### src/rtl/ac1_pkg.sv
// Shared types and helpers for the AC1 multi-channel windowed accumulator.
package ac1_pkg;

   typedef enum logic {
      IDLE = 1'b0,
      ACC  = 1'b1
   } state_t;

   // Width of a per-cycle bit count for an M-bit word (0..M inclusive).
   function automatic int cw_of(input int m);
      return $clog2(m) + 1;
   endfunction

endpackage

### src/rtl/ac1_lane.sv
// One accumulator channel: saturating adder, zero/add/seed load mux,
// sticky saturation flag and the held result register.
module ac1_lane #(
   parameter int CW    = 5,
   parameter int ACC_W = 16
) (
   input  logic             clk,
   input  logic             rst_n,
   input  logic             zero,
   input  logic             add_en,
   input  logic             seed_en,
   input  logic             load_en,
   input  logic [CW-1:0]    add_val,
   input  logic [CW-1:0]    seed_val,
   output logic [ACC_W-1:0] out_acc,
   output logic             out_sat
);

   logic [ACC_W-1:0] acc;
   logic             sat;
   logic [ACC_W:0]   sum;
   logic [ACC_W-1:0] sum_sat;
   logic             sat_next;

   // One extra bit catches the carry that triggers the clamp.
   assign sum      = {1'b0, acc} + (ACC_W+1)'(add_val);
   assign sum_sat  = sum[ACC_W] ? '1 : sum[ACC_W-1:0];
   assign sat_next = sat | sum[ACC_W];

   always_ff @(posedge clk or negedge rst_n) begin
      if (!rst_n) begin
         acc     <= '0;
         sat     <= 1'b0;
         out_acc <= '0;
         out_sat <= 1'b0;
      end else begin
         if (zero) begin
            acc <= '0;
            sat <= 1'b0;
         end else if (add_en) begin
            if (seed_en) begin
               acc <= ACC_W'(seed_val);
               sat <= 1'b0;
            end else begin
               acc <= sum_sat;
               sat <= sat_next;
            end
         end
         if (load_en) begin
            out_acc <= sum_sat;
            out_sat <= sat_next;
         end
      end
   end

endmodule

### src/rtl/ac1_multi_acc.sv
// Multi-channel windowed accumulator: FSM, beat counter and result handshake;
// per-channel arithmetic lives in ac1_lane.
module ac1_multi_acc
   import ac1_pkg::*;
#(
   parameter  int M       = 16,
   parameter  int CH      = 4,
   parameter  int ACC_W   = 16,
   parameter  int WIN_MAX = 256,
   localparam int CW      = cw_of(M),
   localparam int LW      = $clog2(WIN_MAX) + 1
) (
   input  logic              clk,
   input  logic              rst_n,
   input  logic              start,
   input  logic [LW-1:0]     win_len,
   input  logic              cont_en,
   input  logic              clear,
   input  logic              in_valid,
   output logic              in_ready,
   input  logic [CH*CW-1:0]  in_add,
   input  logic [CH*CW-1:0]  in_breg,
   output logic              out_valid,
   input  logic              out_ready,
   output logic [CH*ACC_W-1:0] out_acc,
   output logic [CH-1:0]     out_sat,
   output logic              busy
);

   state_t        state;
   logic [LW-1:0] cnt;
   logic [LW-1:0] win_q;
   logic          cont_q;
   logic          last;
   logic          beat;
   logic          fire;
   logic          start_ok;
   logic          abort;

   // Valid/ready: a beat transfers on an edge where in_valid && in_ready;
   // a result transfers where out_valid && out_ready. The final beat of a
   // window is held off while an unconsumed result would be overwritten.
   assign last     = (cnt == win_q - LW'(1));
   assign in_ready = (state == ACC) && !(last && out_valid && !out_ready);
   assign beat     = in_valid && in_ready && !clear;
   assign fire     = beat && last;
   assign start_ok = (state == IDLE) && start && (win_len != '0) && !clear;
   assign abort    = (state == ACC) && clear;
   assign busy     = (state == ACC);

   always_ff @(posedge clk or negedge rst_n) begin
      if (!rst_n) begin
         state     <= IDLE;
         cnt       <= '0;
         win_q     <= '0;
         cont_q    <= 1'b0;
         out_valid <= 1'b0;
      end else begin
         case (state)
            IDLE: begin
               if (start_ok) begin
                  state  <= ACC;
                  cnt    <= '0;
                  win_q  <= win_len;
                  cont_q <= cont_en;
               end
            end
            ACC: begin
               if (clear) begin
                  state <= IDLE;
                  cnt   <= '0;
               end else if (beat) begin
                  if (last) begin
                     cnt <= '0;
                     if (!cont_q) state <= IDLE;
                  end else begin
                     cnt <= cnt + LW'(1);
                  end
               end
            end
            default: state <= IDLE;
         endcase

         if (fire)           out_valid <= 1'b1;
         else if (out_ready) out_valid <= 1'b0;
      end
   end

   for (genvar c = 0; c < CH; c++) begin : g_lane
      ac1_lane #(
         .CW    (CW),
         .ACC_W (ACC_W)
      ) u_lane (
         .clk      (clk),
         .rst_n    (rst_n),
         .zero     (start_ok || abort),
         .add_en   (beat),
         .seed_en  (fire && cont_q),
         .load_en  (fire),
         .add_val  (in_add[c*CW +: CW]),
         .seed_val (in_breg[c*CW +: CW]),
         .out_acc  (out_acc[c*ACC_W +: ACC_W]),
         .out_sat  (out_sat[c])
      );
   end

endmodule

### config.mk
export PLATFORM = asap7
export DESIGN_NAME = ac1_multi_acc
export DESIGN_NICKNAME = d
export VERILOG_FILES = /design/src/rtl/ac1_pkg.sv /design/src/rtl/ac1_lane.sv /design/src/rtl/ac1_multi_acc.sv
export SDC_FILE = /design/constraint.sdc
export NUM_CORES = 1
export LEC_CHECK = 0
export BUFFER_PORTS_ARGS = -buffer_cell BUFx4_ASAP7_75t_R
export CAP_MARGIN = 20
export CORE_MARGIN = 1.5
export CORE_UTILIZATION = 59
export CORNER = BC
export DETAILED_ROUTE_END_ITERATION = 12
export GPL_TIMING_DRIVEN = 1
export HOLD_SLACK_MARGIN = 3.0
export PLACE_DENSITY = 0.82
export SYNTH_ARGS = -nofsm -noshare
export SYNTH_HDL_FRONTEND = slang
export SYNTH_SLANG_ARGS = --single-unit
### constraint.sdc
# times in ps, capacitances in fF
create_clock -name clk -period 570 [get_ports clk]
set_clock_uncertainty 20 [all_clocks]
set_input_delay 57 -clock clk [delete_from_list [all_inputs] [get_ports clk]]
set_output_delay 57 -clock clk [all_outputs]
set_load 3 [all_outputs]
==> impl.org, run 1 <==
** Floorplanning
- For this configuration, the core starts out at a cell density of 0.6008.
- The floorplan step defined a core boundary enclosing 223.7 um2.
- Y dimension of the die :: 18.09 um
- Area enclosed by the die boundary :: 327.4 um2
- Die width :: 18.09 um
- Number of ports placed on the die boundary :: 127
- Std cell rows :: 55

** Clocking
- CTS saw 157 sinks.
- Clock tree synthesis inserted a total of 17 buffers.
- Clock tree from TritonCTS :: built
- The H-tree was split into 4 levels.
- Clock-pin slew was measured on the worst setup and hold paths at 13 ps.
- Total of cells resized after clock tree synthesis :: 0
- Clk Latency, worst-skew pair :: 63 ps
- Maximum clock path buffer count :: 2
- The tree is rooted in a BUFx4_ASAP7_75t_R.

** Critical path
- Critical register-to-register path startpoint :: g_lane[0].u_lane.acc[0]
- Worst setup startpoint :: g_lane[0].u_lane.acc[0]
- The setup check on the worst reg-to-reg path leaves a slack of 104 ps.
- For the worst setup path, the data required time is 597 ps.
- End of the worst register-to-register path :: g_lane[0].u_lane.acc[3]
- In this run the worst path has a maximum fanout of 12.
- The critical path is of the reg2reg type.
- Cell depth of the worst flop-to-flop path :: 15
- Delay contributed by the slowest stage of the critical path :: 57 ps
- Together, buffers and inverters on the worst path number 3.
- Grouping stages by cell kind, the critical path spends the most delay in simple AND/OR/NAND/NOR gates.
- Cell chain of the critical path :: INVx1 > NAND2x1 > FAx1 > INVx1 > MAJx2 > MAJx2 > FAx1 > INVx2 > OR3x2 > OR3x2 > OR5x1 > OR4x2 > NAND2x1 > OR2x2 > AO32x1
- Setup crit end :: g_lane[0].u_lane.acc[3]
- Data arrives at the worst endpoint at 494 ps.
- STA classifies the critical path startpoint as a register.
- The worst setup path is captured at a register.
- CP max-delay cell :: OR4x2_ASAP7_75t_R
- Counting buffers and inverters, the worst setup path is 15 cells deep.

** Global routing
- Global-route M2 utilization :: 0.2365
- For this run, global-route usage on M3 was measured as 0.2115.
- The layer flagged by global routing as most heavily used is M2.
- The first global-routing pass estimated 4.424 mm of wire.
- Entering global routing, the biggest net connects 123 pins.
- Overall overflow remaining after global route :: 0
- Via count of the first global-routing pass :: 8892
- GR Util M4 :: 0.02365
- Total GRT Usage :: 0.1033

** Power
- Net switching power :: 325.7 uW
- Seq pwr share :: 0.336
- Of the total power, the share spent switching nets is 0.3148.
- The analysis attributes to cell leakage a power of 92.05 nW.
- Of the total power, combinational logic draws 0.264.
- P per Cell Area :: 6429 nW/um2
- The share of total power dissipated in the clock network is 0.399.
- Worst IR Drop VDD :: 2487 uV
- Total internal power :: 708.9 uW

** Routing
- Via count :: 9703
- Detailed routing placed a total of 272 um of wire on M4.
- Drt drc :: 0
- Total wire length :: 2.759 mm
- For this block, the initial DRC count from the detailed router was 225.
- 1st-pass router iterations :: 3
- M3 layer wire length in the routed design :: 1.411 mm
- The detail route stage leaves a number of antenna-violating nets equal to 0.
- Post-detailed-route via-to-cell ratio :: 7.161
- Average wire per standard cell :: 2.036 um
- After detailed routing, the wire length on M2 is 954 um.

** Finish
- Final Cell Area :: 160.9 um2
- At the end of the flow, the number of nets in the layout was 1300.
- The repair_antennas step left the layout with diodes totalling 0.
- Compared with the post-synthesis result, the final layout area differs by 19.74%.
- In the final layout, the share of cells above drive strength 1 is 0.3076.

** STA
- Maximum clock frequency :: 2.144 GHz
- At the pin with the least slew margin, the transition time is 169.4 ps.
- The final-report hold violation count was 0.
- Final cycle utilization of the critical path :: 0.8182
- Smallest hold slack :: 2.687 ps
- Final slew viol count :: 0
- Time the final worst path needs with I/O delays and setup :: 466.4 ps
- Setup repair after global routing left no endpoint under its margin.
- Relative max-transition margin :: 0.4707
- Total of endpoints with negative setup slack in the final report :: 0
- Fin Setup TNS :: 0 ps

** Place
- Once placement finished, the instance area stood at 153.4 um2.
- Number of buffers added on ports :: 126
- Routability-driven placement finished with a final weighted congestion of 0.5740.
- Placed wire-length estimate after detailed placement :: 1.926 mm

** Logic synthesis
- For this run, the number of Yosys warnings is 1.
- Main flop type after synthesis :: DFFASRHQNx1_ASAP7_75t_R
- Average cell area after synthesis :: 0.1403 um2
- Summing every instance area after synthesis gives 134.4 um2.
- Number of unique standard cell types used by synthesis :: 44
- Mapped Cells :: 958
- Sequential area share after synthesis :: 0.4428
- Fraction of synthesis flops using an asynchronous set or reset pin :: 1.000
- Synthesis inferred 157 register bits.

** Outcome
- Run status :: completed

** Min path
- Type of the tightest min-delay check :: in2async

** Run
- # Max-Cap Violations :: 0
==> cell families after synthesis <==
family,after synthesis,share of synthesized area
compound gates,261,0.2117
simple gates,247,0.1718
buf+inv,222,0.08765
flops,157,0.4428
xor+xnor,50,0.05966
fa+ha+maj,20,0.02603
other cells,1,0.0003254
==> power by group through the flow <==
stage / clock network (mW) / logic, mW / registers, mW
2_1_floorplan: 0 / 0.204 / 0.347
3_3_place_gp: 0 / 0.266 / 0.354
3_5_place_dp: 0 / 0.268 / 0.355
4_1_cts: 0.416 / 0.271 / 0.348
5_1_grt: 0.428 / 0.286 / 0.350
6_report: 0.413 / 0.273 / 0.348
==> registers in the layout, indices dropped and copies added (netlist names) <==
signal,count
g_lane.u_lane.acc,64
win_q,9
busy,1
g_lane.u_lane.out_acc,64
cnt,9
g_lane.u_lane.sat,4
cont_q,1
out_valid,1
g_lane.u_lane.out_sat,4
==> metrics by stage <==
step	util	power [mW]	cells	worst slack [ps]
floorplan	-	0.5518	1114	145.3
global placement	0.6856	0.6199	1299	96.49
detailed placement	0.6856	0.6221	1299	91.91
CTS	0.7150	1.035	1345	105.2
global route	0.7194	1.064	1355	92.25
finish	0.7194	1.035	1355	103.6
==> cells in the final DEF (no fill, tap or decap), drive strengths merged, types with 4 or more instances in the layout <==
cell | Yosys | final
DFFASRHQN | 157 | 157
BUF | 57 | 182
OA211 | 12 | 12
MAJ | 8 | 8
NAND3 | 4 | 4
OR5 | 6 | 6
NOR2 | 31 | 31
NAND2 | 29 | 29
XOR2 | 6 | 6
TIEHI | 1 | 157
XNOR2 | 44 | 44
AND4 | 4 | 4
OR3 | 96 | 96
OAI21 | 29 | 29
FA | 12 | 12
INV | 165 | 171
AOI211 | 5 | 5
OA21 | 62 | 62
AO22 | 29 | 29
AOI21 | 19 | 19
OR4 | 10 | 10
AND2 | 14 | 14
AO21 | 73 | 73
OR2 | 31 | 31
AO32 | 25 | 25
AND3 | 19 | 19
==> what timing repair did <==
item                                   CTS  global route
setup endpoints to repair                0             0
setup buffers                            0             0
endpoints found under the hold margin   12            63
hold buffers                            14             9
==> layout make-up <==
class	count	area [um2]
multi-input cells	578	63.07
fillers	1125	62.78
flip-flops and latches	157	59.52
repair buffers	156	15.50
inverters	165	7.232
tie cells	157	6.867
clock buffers	26	5.030
well taps	110	3.208
clock inverters	6	0.5249
==> cells in the mapped netlist, types with 17 or more instances <==
library cell	n	area (um2)
AOI21x1_ASAP7_75t_R	19	2.216
DFFASRHQNx1_ASAP7_75t_R	157	59.52
AO21x1_ASAP7_75t_R	73	6.386
OR3x1_ASAP7_75t_R	92	8.048
OAI21x1_ASAP7_75t_R	29	3.383
AO32x1_ASAP7_75t_R	25	2.916
INVx1_ASAP7_75t_R	164	7.173
NOR2x1_ASAP7_75t_R	29	2.537
AND3x1_ASAP7_75t_R	17	1.487
OR2x2_ASAP7_75t_R	29	2.537
OA21x2_ASAP7_75t_R	62	6.328
XNOR2x2_ASAP7_75t_R	44	7.057
BUFx2_ASAP7_75t_R	42	3.062
NAND2x1_ASAP7_75t_R	29	2.537
AO22x1_ASAP7_75t_R	25	3.281
==> per-layer routing <==
metal	vias up	share of wire
M1	3574	-
M2	5379	0.35
M3	635	0.51
M4	115	0.099
M5	0	0.044
M6	0	0
M7	-	0
==> worst min-delay path by stage <==
stage | cells past startpoint | from | to
finish | 2 | rst_n | g_lane[2].u_lane.acc[13]
global route | 2 | rst_n | g_lane[3].u_lane.out_acc[13]
CTS | 3 | win_len[3] | win_q[3]
detailed placement | 1 | g_lane[0].u_lane.out_acc[9] | g_lane[0].u_lane.out_acc[9]
global placement | 1 | g_lane[2].u_lane.out_sat | g_lane[2].u_lane.out_sat
floorplan | 1 | g_lane[0].u_lane.out_acc[10] | g_lane[0].u_lane.out_acc[10]
Note: power is estimated with default switching activity, not from simulation.
==> run 2, diff against run 1 <==
==> constraint.sdc (replaced) <==
# times in ps, capacitances in fF
create_clock -name clk -period 460 [get_ports clk]
set_clock_uncertainty 20 [all_clocks]
set_input_delay 46 -clock clk [delete_from_list [all_inputs] [get_ports clk]]
set_output_delay 46 -clock clk [all_outputs]
set_load 3 [all_outputs]
==> run 2 against run 1 <==
The flow now finishes with violations (slew limit); utilization is 1.3 points higher; sequential power grew 24%; global-route usage about the same; via count up 1.0%; fmax increased by 6.3%; total power up 22%; wire length is 1.0% higher; setup slack worse by 82 ps; die area unchanged.
==> impl.org, run 2 (synthesis gave the netlist of run 1 again) <==
** Outcome
- Run status: finished, violations left (was completed).
- Violated checks :: slew limit

** Critical path
- The top fanout value on the critical path was 12 (unchanged).
- The worst path required time came to 488 ps (was 597 ps).
- The kind of end point of the critical path is a register (unchanged).
- The reg-to-reg critical path startpoint was g_lane[0].u_lane.acc[0] (unchanged).
- The kind of critical path is reg2reg (unchanged).
- The data arrival time at the worst-slack endpoint came to 467 ps (was 494 ps).
- Crit start category :: register (unchanged)
- The start point of the critical path is g_lane[0].u_lane.acc[0] (unchanged).

** Floorplanning
- The die extent in y came to 18.09 um (unchanged).
- Die width :: 18.09 um (unchanged)
- Std cell rows :: 55 (unchanged)
- Area of the core :: 223.7 um2 (unchanged)
- Number of ports placed on the die boundary :: 127 (unchanged)
- Effective utilization at floorplan :: 0.6008 (unchanged)
- Area enclosed by the die boundary :: 327.4 um2 (unchanged)

** Power
- The overall power is 1.263 mW (was 1.035 mW).
- Leak :: 95.19 nW (was 92.05 nW)
- P per Cell Area :: 7706 nW/um2 (was 6429 nW/um2)
- Worst IR Drop VDD :: 3056 uV (was 2487 uV)

** Routing
- Via count :: 9804 (was 9703)
- 1st-pass router iterations :: 5 (was 3)
- DRC violation total after the first TritonRoute iteration :: 229 (was 225)
- Drt drc :: 0 (unchanged)
- The via-per-instance ratio was 7.023 (was 7.161).
- Average wire per standard cell :: 1.996 um (was 2.036 um)
- Total wire length :: 2.787 mm (was 2.759 mm)
- DRT antenna net count :: 0 (unchanged)

** Global routing
- Global-route M2 utilization :: 0.2312 (was 0.2365)
- The M4 track demand over resource in global routing was 0.02125 (was 0.02365).
- Overall overflow remaining after global route :: 0 (unchanged)
- The overall track demand over capacity in global routing was 0.1032 (was 0.1033).
- Fraction of M3 tracks used by global routing :: 0.2223 (was 0.2115)
- The pin count of the biggest net entering global routing came to 133 (was 123).
- The via count of the first global-routing pass was 9084 (was 8892).
- The highest-utilization routing layer at the global route stage is M2 (unchanged).
- First-pass GRT wire length :: 4.439 mm (was 4.424 mm)

** Place
- Routability congestion estimate :: 0.5706 (was 0.5740)
- The worst slack at placement came to 23.47 ps (was 91.91 ps).
- Placed wire-length estimate after detailed placement :: 1.967 mm (was 1.926 mm)
- Number of buffers added on ports :: 126 (unchanged)

** Clocking
- The number of buffers created by CTS was 17 (unchanged).
- Hold-fix buffers, CTS :: 42 (was 14)
- The total clock sinks was 157 (unchanged).
- Clock tree from TritonCTS :: built (unchanged)
- Maximum clock path buffer count :: 2 (unchanged)
- The master cell of the clock root buffer is BUFx4_ASAP7_75t_R (unchanged).
- The insertion delay to the later sink of the worst-skew pair is 63 ps (about the same).
- The clock-pin slew of the registers on the worst-case setup and hold paths is 14 ps (was 13 ps).
- Total of cells resized after clock tree synthesis :: 0 (unchanged)
- The depth of the CTS H-tree was 4 (unchanged).
- Post-CTS setup buffer count :: 0 (unchanged)

** STA
- Total of endpoints with negative setup slack in the final report :: 0 (unchanged)
- The final-report hold violation count is 0 (unchanged).
- Relative max-transition margin :: -0.05475 (was 0.4707)
- Maximum clock frequency :: 2.280 GHz (was 2.144 GHz)
- The number of slew-limit violations in the final report came to 45 (was 0).
- The final critical path time including I/O delays and setup was 438.6 ps (was 466.4 ps).
- Final cycle utilization of the critical path :: 0.9535 (was 0.8182)
- Transition time at the pin with the least slew margin :: 337.5 ps (was 169.4 ps)
- The total negative slack was 0 ps (unchanged).
- Setup repair after global routing missed its margin: false (unchanged).
- Worst-case setup margin in the final layout :: 21.38 ps (was 103.6 ps)

** Run
- # Max-Cap Violations :: 0 (unchanged)

** Finish
- Largest registers: g_lane.u_lane.acc x64, g_lane.u_lane.out_acc x64 (unchanged).
- NumNets Final :: 1341 (was 1300)
- The most common cell after layout, fill and taps aside is INVx1_ASAP7_75t_R (unchanged).
- Antenna diode count :: 0 (unchanged)
- Commonest cells after routing, fill and taps aside: INVx1_ASAP7_75t_R (164), DFFASRHQNx1_ASAP7_75t_R (157), TIEHIx1_ASAP7_75t_R (157) (unchanged).
- Fraction of final layout cells with drive strength greater than 1 :: 0.3297 (was 0.3076)
- The layout overhead on the synthesized area is 21.95% (was 19.74%).

** Min path
- The worst min-delay path class is in2async (unchanged).
-- run 2: changes by cell type in the layout (fill, tap and decap cells not counted), sizes merged --
cell and change:
BUF +37, INV +4
-- run 2: cell type report --
class                   count  area [um2]
multi-input cells         578       63.07
fillers                  1130       59.81
flip-flops and latches    157       59.52
repair buffers            197       18.81
inverters                 165       7.232
tie cells                 157       6.867
clock buffers              22       4.301
well taps                 110       3.208
clock inverters            10      0.9185
-- run 2: path summary, 6_finish.rpt --
| path | end | slack, ps | cells past startpoint |
|---|---|---|---|
| max | g_lane[0].u_lane.acc[3] | 21 | 15 |
| min | g_lane[2].u_lane.out_acc[10] | 5 | 4 |
| max reg2reg | g_lane[0].u_lane.acc[3] | 21 | 15 |
| min reg2reg | g_lane[0].u_lane.out_acc[15] | 19 | 1 |
| max in group asynchronous | g_lane[3].u_lane.out_acc[4] | 308 | 4 |
| min in group clk | win_q[8] | 5 | 4 |
-- run 2: report_power, final --
group          switching [mW]  internal, mW
clock network           0.214         0.272
logic                   0.165         0.181
registers              0.0389         0.392
total                   0.418         0.845
-- run 2: layer usage --
layer | part of all wire | wire, um
M2 | 0.34 | 934
M3 | 0.53 | 1473
M4 | 0.10 | 281
M6 | 0 | 0
M5 | 0.035 | 98
M7 | 0 | 0
-- run 2: worst max-delay path, cell delays in order, from the launching register on --
cell                     delay [ps]
DFFASRHQNx1_ASAP7_75t_R          46
INVx1_ASAP7_75t_R                14
NAND2x1_ASAP7_75t_R              10
FAx1_ASAP7_75t_R                 16
INVx1_ASAP7_75t_R                16
MAJx2_ASAP7_75t_R                25
MAJx2_ASAP7_75t_R                21
FAx1_ASAP7_75t_R                 27
INVx2_ASAP7_75t_R                 9
OR3x2_ASAP7_75t_R                31
OR3x2_ASAP7_75t_R                27
OR5x1_ASAP7_75t_R                45
OR4x2_ASAP7_75t_R                55
NAND2x1_ASAP7_75t_R              21
OR2x2_ASAP7_75t_R                17
AO32x1_ASAP7_75t_R               17
-- run 2: metrics by stage --
stage               instances    util  instance area, um2  hold WS, ps
floorplan                1114       -               141.2        9.097
global placement         1318  0.6944               155.4        19.36
detailed placement       1318  0.6944               155.4        19.53
CTS                      1392  0.7314               163.6        3.103
global route             1396  0.7327               163.9        3.047
finish                   1396  0.7327               163.9        4.665
==> run 3, diff against run 2 <==
==> constraint.sdc (replaced) <==
# times in ps, capacitances in fF
create_clock -name clk -period 410 [get_ports clk]
set_clock_uncertainty 20 [all_clocks]
set_input_delay 41 -clock clk [delete_from_list [all_inputs] [get_ports clk]]
set_output_delay 41 -clock clk [all_outputs]
set_load 3 [all_outputs]
==> run 3 against run 2 <==
The run now ends clean; fmax is 8.2% higher; register-to-register slack worse by 17 ps; die area stayed put; wire length stayed put; non-clock buffer count is 40 higher; critical endpoint is now g_lane[0].u_lane.acc[13].
==> impl.org, run 3 (synthesis gave the netlist of run 1 again) <==
** STA
- The number of slew-limit violations in the final report is 0 (was 45).
- Setup repair after global routing missed its margin: true (was false).
- Final cycle utilization of the critical path :: 0.9891 (was 0.9535)
- The worst slack on hold paths came to 5.412 ps (was 4.665 ps).
- Maximum clock frequency :: 2.466 GHz (was 2.280 GHz)
- The final critical path time including I/O delays and setup was 405.5 ps (was 438.6 ps).
- The final-report hold violation count is 0 (unchanged).
- The final number of setup-violating endpoints was 0 (unchanged).
- The relative slew slack was 0.5223 (was -0.05475).
- The worst-margin pin slew came to 152.9 ps (was 337.5 ps).
- The total negative slack was 0 ps (unchanged).

** Floorplanning
- Area of the core :: 223.7 um2 (unchanged)
- The overall die width is 18.09 um (unchanged).
- The row count was 55 (unchanged).
- Area enclosed by the die boundary :: 327.4 um2 (unchanged)
- The initial cell density of the core was 0.6008 (unchanged).
- The die extent in y is 18.09 um (unchanged).
- The top-level I/O count is 127 (unchanged).

** Clocking
- The insertion delay to the later sink of the worst-skew pair was 62 ps (was 63 ps).
- Total number of H-tree levels :: 4 (unchanged)
- The maximum count of clock buffers along a single path came to 2 (unchanged).
- The total clock sinks is 157 (unchanged).
- The number of buffers created by CTS came to 17 (unchanged).
- The clock tree from TritonCTS was built (unchanged).
- CTS clk-pin slew, worst paths :: 14 ps (about the same)
- The master cell of the clock root buffer is BUFx4_ASAP7_75t_R (unchanged).

** Routing
- The routed via count is 10140 (was 9804).
- The post-detailed-route wirelength per cell came to 1.939 um (was 1.996 um).
- The number of nets with antenna violations after detailed routing was 0 (unchanged).
- The remaining design rule violation count is 0 (unchanged).
- Total wire length :: 2.787 mm (unchanged)
- The first-pass detailed-route iteration total was 4 (was 5).
- The via-per-instance ratio was 7.054 (was 7.023).
- DRC violation total after the first TritonRoute iteration :: 248 (was 229)

** Finish
- NumNets Final :: 1382 (was 1341)
- The layout overhead on the synthesized area was 24.71% (was 21.95%).
- The share of cells above drive strength 1 came to 0.3519 (was 0.3297).
- Final standard cell count with taps included and fillers excluded :: 1437 (was 1396)
- Commonest cells after routing, fill and taps aside :: INVx1_ASAP7_75t_R (164), DFFASRHQNx1_ASAP7_75t_R (157), TIEHIx1_ASAP7_75t_R (157) (unchanged)
- The final standard cell area without fillers came to 167.6 um2 (was 163.9 um2).
- Most common cell after layout, fill and taps aside :: INVx1_ASAP7_75t_R (unchanged)
- The number of fill cells came to 1135 (was 1130).
- Antenna diode count :: 0 (unchanged)
- Largest registers :: g_lane.u_lane.acc x64, g_lane.u_lane.out_acc x64 (unchanged)

** Critical path
- Type of destination of the critical path :: register (unchanged)
- The reg-to-reg setup timing slack is 4 ps (was 21 ps).
- The kind of cell with the highest combined delay on the critical path was simple AND/OR/NAND/NOR gates (unchanged).
- The top fanout value on the critical path is 7 (was 12).
- The slowest cell on the critical path is OR4x2_ASAP7_75t_R (unchanged).
- Setup Crit Path Kind :: reg2reg (unchanged)
- Delay contributed by the slowest stage of the critical path :: 46 ps (was 55 ps)
- Cell chain of the critical path: INVx1 > NAND2x1 > FAx1 > INVx1 > MAJx2 > MAJx2 > FAx1 > INVx2 > OR3x2 > OR3x2 > OR5x1 > OR4x2 > BUFx6f > OAI21x1 > AO32x1 > OR2x2 (was INVx1 > NAND2x1 > FAx1 > INVx1 > MAJx2 > MAJx2 > FAx1 > INVx2 > OR3x2 > OR3x2 > OR5x1 > OR4x2 > NAND2x1 > OR2x2 > AO32x1).
- Buffer and inverter count on the worst path :: 4 (was 3)
- Crit start category :: register (unchanged)
- The worst path required time is 437 ps (was 488 ps).
- The data arrival time at the worst-slack endpoint was 432 ps (was 467 ps).

** Place
- The weighted congestion reported at the end of routability-driven placement came to 0.5643 (was 0.5706).
- Placed cells :: 1339 (was 1318)
- Instance area after placement :: 157.2 um2 (was 155.4 um2)
- The count of port buffers added during placement was 126 (unchanged).
- The placed wire-length estimate after detailed placement came to 1.991 mm (was 1.967 mm).

** Global routing
- The overflow left after global routing was 0 (unchanged).
- The global-route wire length before repair is 4.506 mm (was 4.439 mm).
- Total GRT Usage :: 0.1043 (was 0.1032)
- Pin count of the biggest net entering global routing :: 55 (was 133)
- Via count of the first global-routing pass :: 9286 (was 9084)

** Power
- Worst IR Drop VDD :: 3763 uV (was 3056 uV)
- The leakage dissipation is 99.30 nW (was 95.19 nW).
- The ratio of total power to cell area was 8612 nW/um2 (was 7706 nW/um2).

** Outcome
- Run status :: completed (was finished, violations left)

** Min path
- Type of the tightest min-delay check :: in2reg (was in2async)

** Run
- The max-cap violation count came to 0 (unchanged).
## run 3: changes by cell type in the layout (fill, tap and decap cells not counted), sizes merged
cell,delta
BUF,+43
NOR2,+1
INV,-3
## run 3: per-stage QoR
| step | power [mW] | setup WS (ps) | utilization |
|---|---|---|---|
| floorplan | 0.7671 | -9.165 | - |
| global placement | 0.8665 | 2.786 | 0.7026 |
| detailed placement | 0.8709 | -0.7307 | 0.7026 |
| CTS | 1.444 | 0.1303 | 0.7470 |
| global route | 1.485 | -4.825 | 0.7492 |
| finish | 1.444 | 4.476 | 0.7492 |
## run 3: final timing paths
check | depth (start not counted) | from | to
worst min register to register | 1 | g_lane[2].u_lane.out_acc[12] | g_lane[2].u_lane.out_acc[12]
worst max register to register | 16 | g_lane[0].u_lane.acc[0] | g_lane[0].u_lane.acc[13]
worst min-delay path | 4 | in_add[10] | g_lane[2].u_lane.out_acc[0]
worst max-delay path | 16 | g_lane[0].u_lane.acc[0] | g_lane[0].u_lane.acc[13]
min in group asynchronous | 4 | rst_n | g_lane[1].u_lane.out_acc[6]
max in group asynchronous | 5 | rst_n | g_lane[0].u_lane.out_acc[3]
## run 3: repair_timing
item / CTS / global route
hold buffers: 62 / 0
pin swaps: 5 / 12
gates cloned: 0 / 1
endpoints found under the setup margin: 7 / 41
setup buffers: 0 / 3
hold endpoints to repair: 110 / 0
resized for setup: 0 / 4
## run 3: area by class of cell
class,instances,area (um2),share of cell area
clock buffers,25,4.826,0.02879
repair buffers,237,22.10,0.1319
well taps,110,3.208,0.01914
clock inverters,7,0.5832,0.003479
inverters,165,7.232,0.04314
flip-flops and latches,157,59.52,0.3550
multi-input cells,579,63.29,0.3776
tie cells,157,6.867,0.04097
## run 3: worst reg2reg max path, stage delays in order (launching register included)
cell and delay (ps):
DFFASRHQNx1_ASAP7_75t_R 44, INVx1_ASAP7_75t_R 13, NAND2x1_ASAP7_75t_R 10, FAx1_ASAP7_75t_R 16, INVx1_ASAP7_75t_R 13, MAJx2_ASAP7_75t_R 22, MAJx2_ASAP7_75t_R 22, FAx1_ASAP7_75t_R 29
INVx2_ASAP7_75t_R 10, OR3x2_ASAP7_75t_R 26, OR3x2_ASAP7_75t_R 25, OR5x1_ASAP7_75t_R 35, OR4x2_ASAP7_75t_R 46, BUFx6f_ASAP7_75t_R 20, OAI21x1_ASAP7_75t_R 5, AO32x1_ASAP7_75t_R 18
OR2x2_ASAP7_75t_R 14
## run 3: power by group
| part | internal (mW) | switching [mW] | leakage (nW) |
|---|---|---|---|
| Sequential | 0.440 | 0.0383 | 16.5 |
| Clock | 0.332 | 0.227 | 4.93 |
| Combinational | 0.213 | 0.194 | 77.8 |
| Total | 0.984 | 0.459 | 99.3 |
## run 3: per-layer routing
metal | share of wire | track usage | vias to the layer above | wire length, um
M7 | 0 | 0 | - | 0
M6 | 0 | 0 | 0 | 0
M5 | 0.037 | 0.03056 | 2 | 103
M4 | 0.11 | 0.02413 | 110 | 303
M3 | 0.52 | 0.2189 | 718 | 1453
M2 | 0.33 | 0.2367 | 5567 | 926
M1 | - | - | 3739 | -
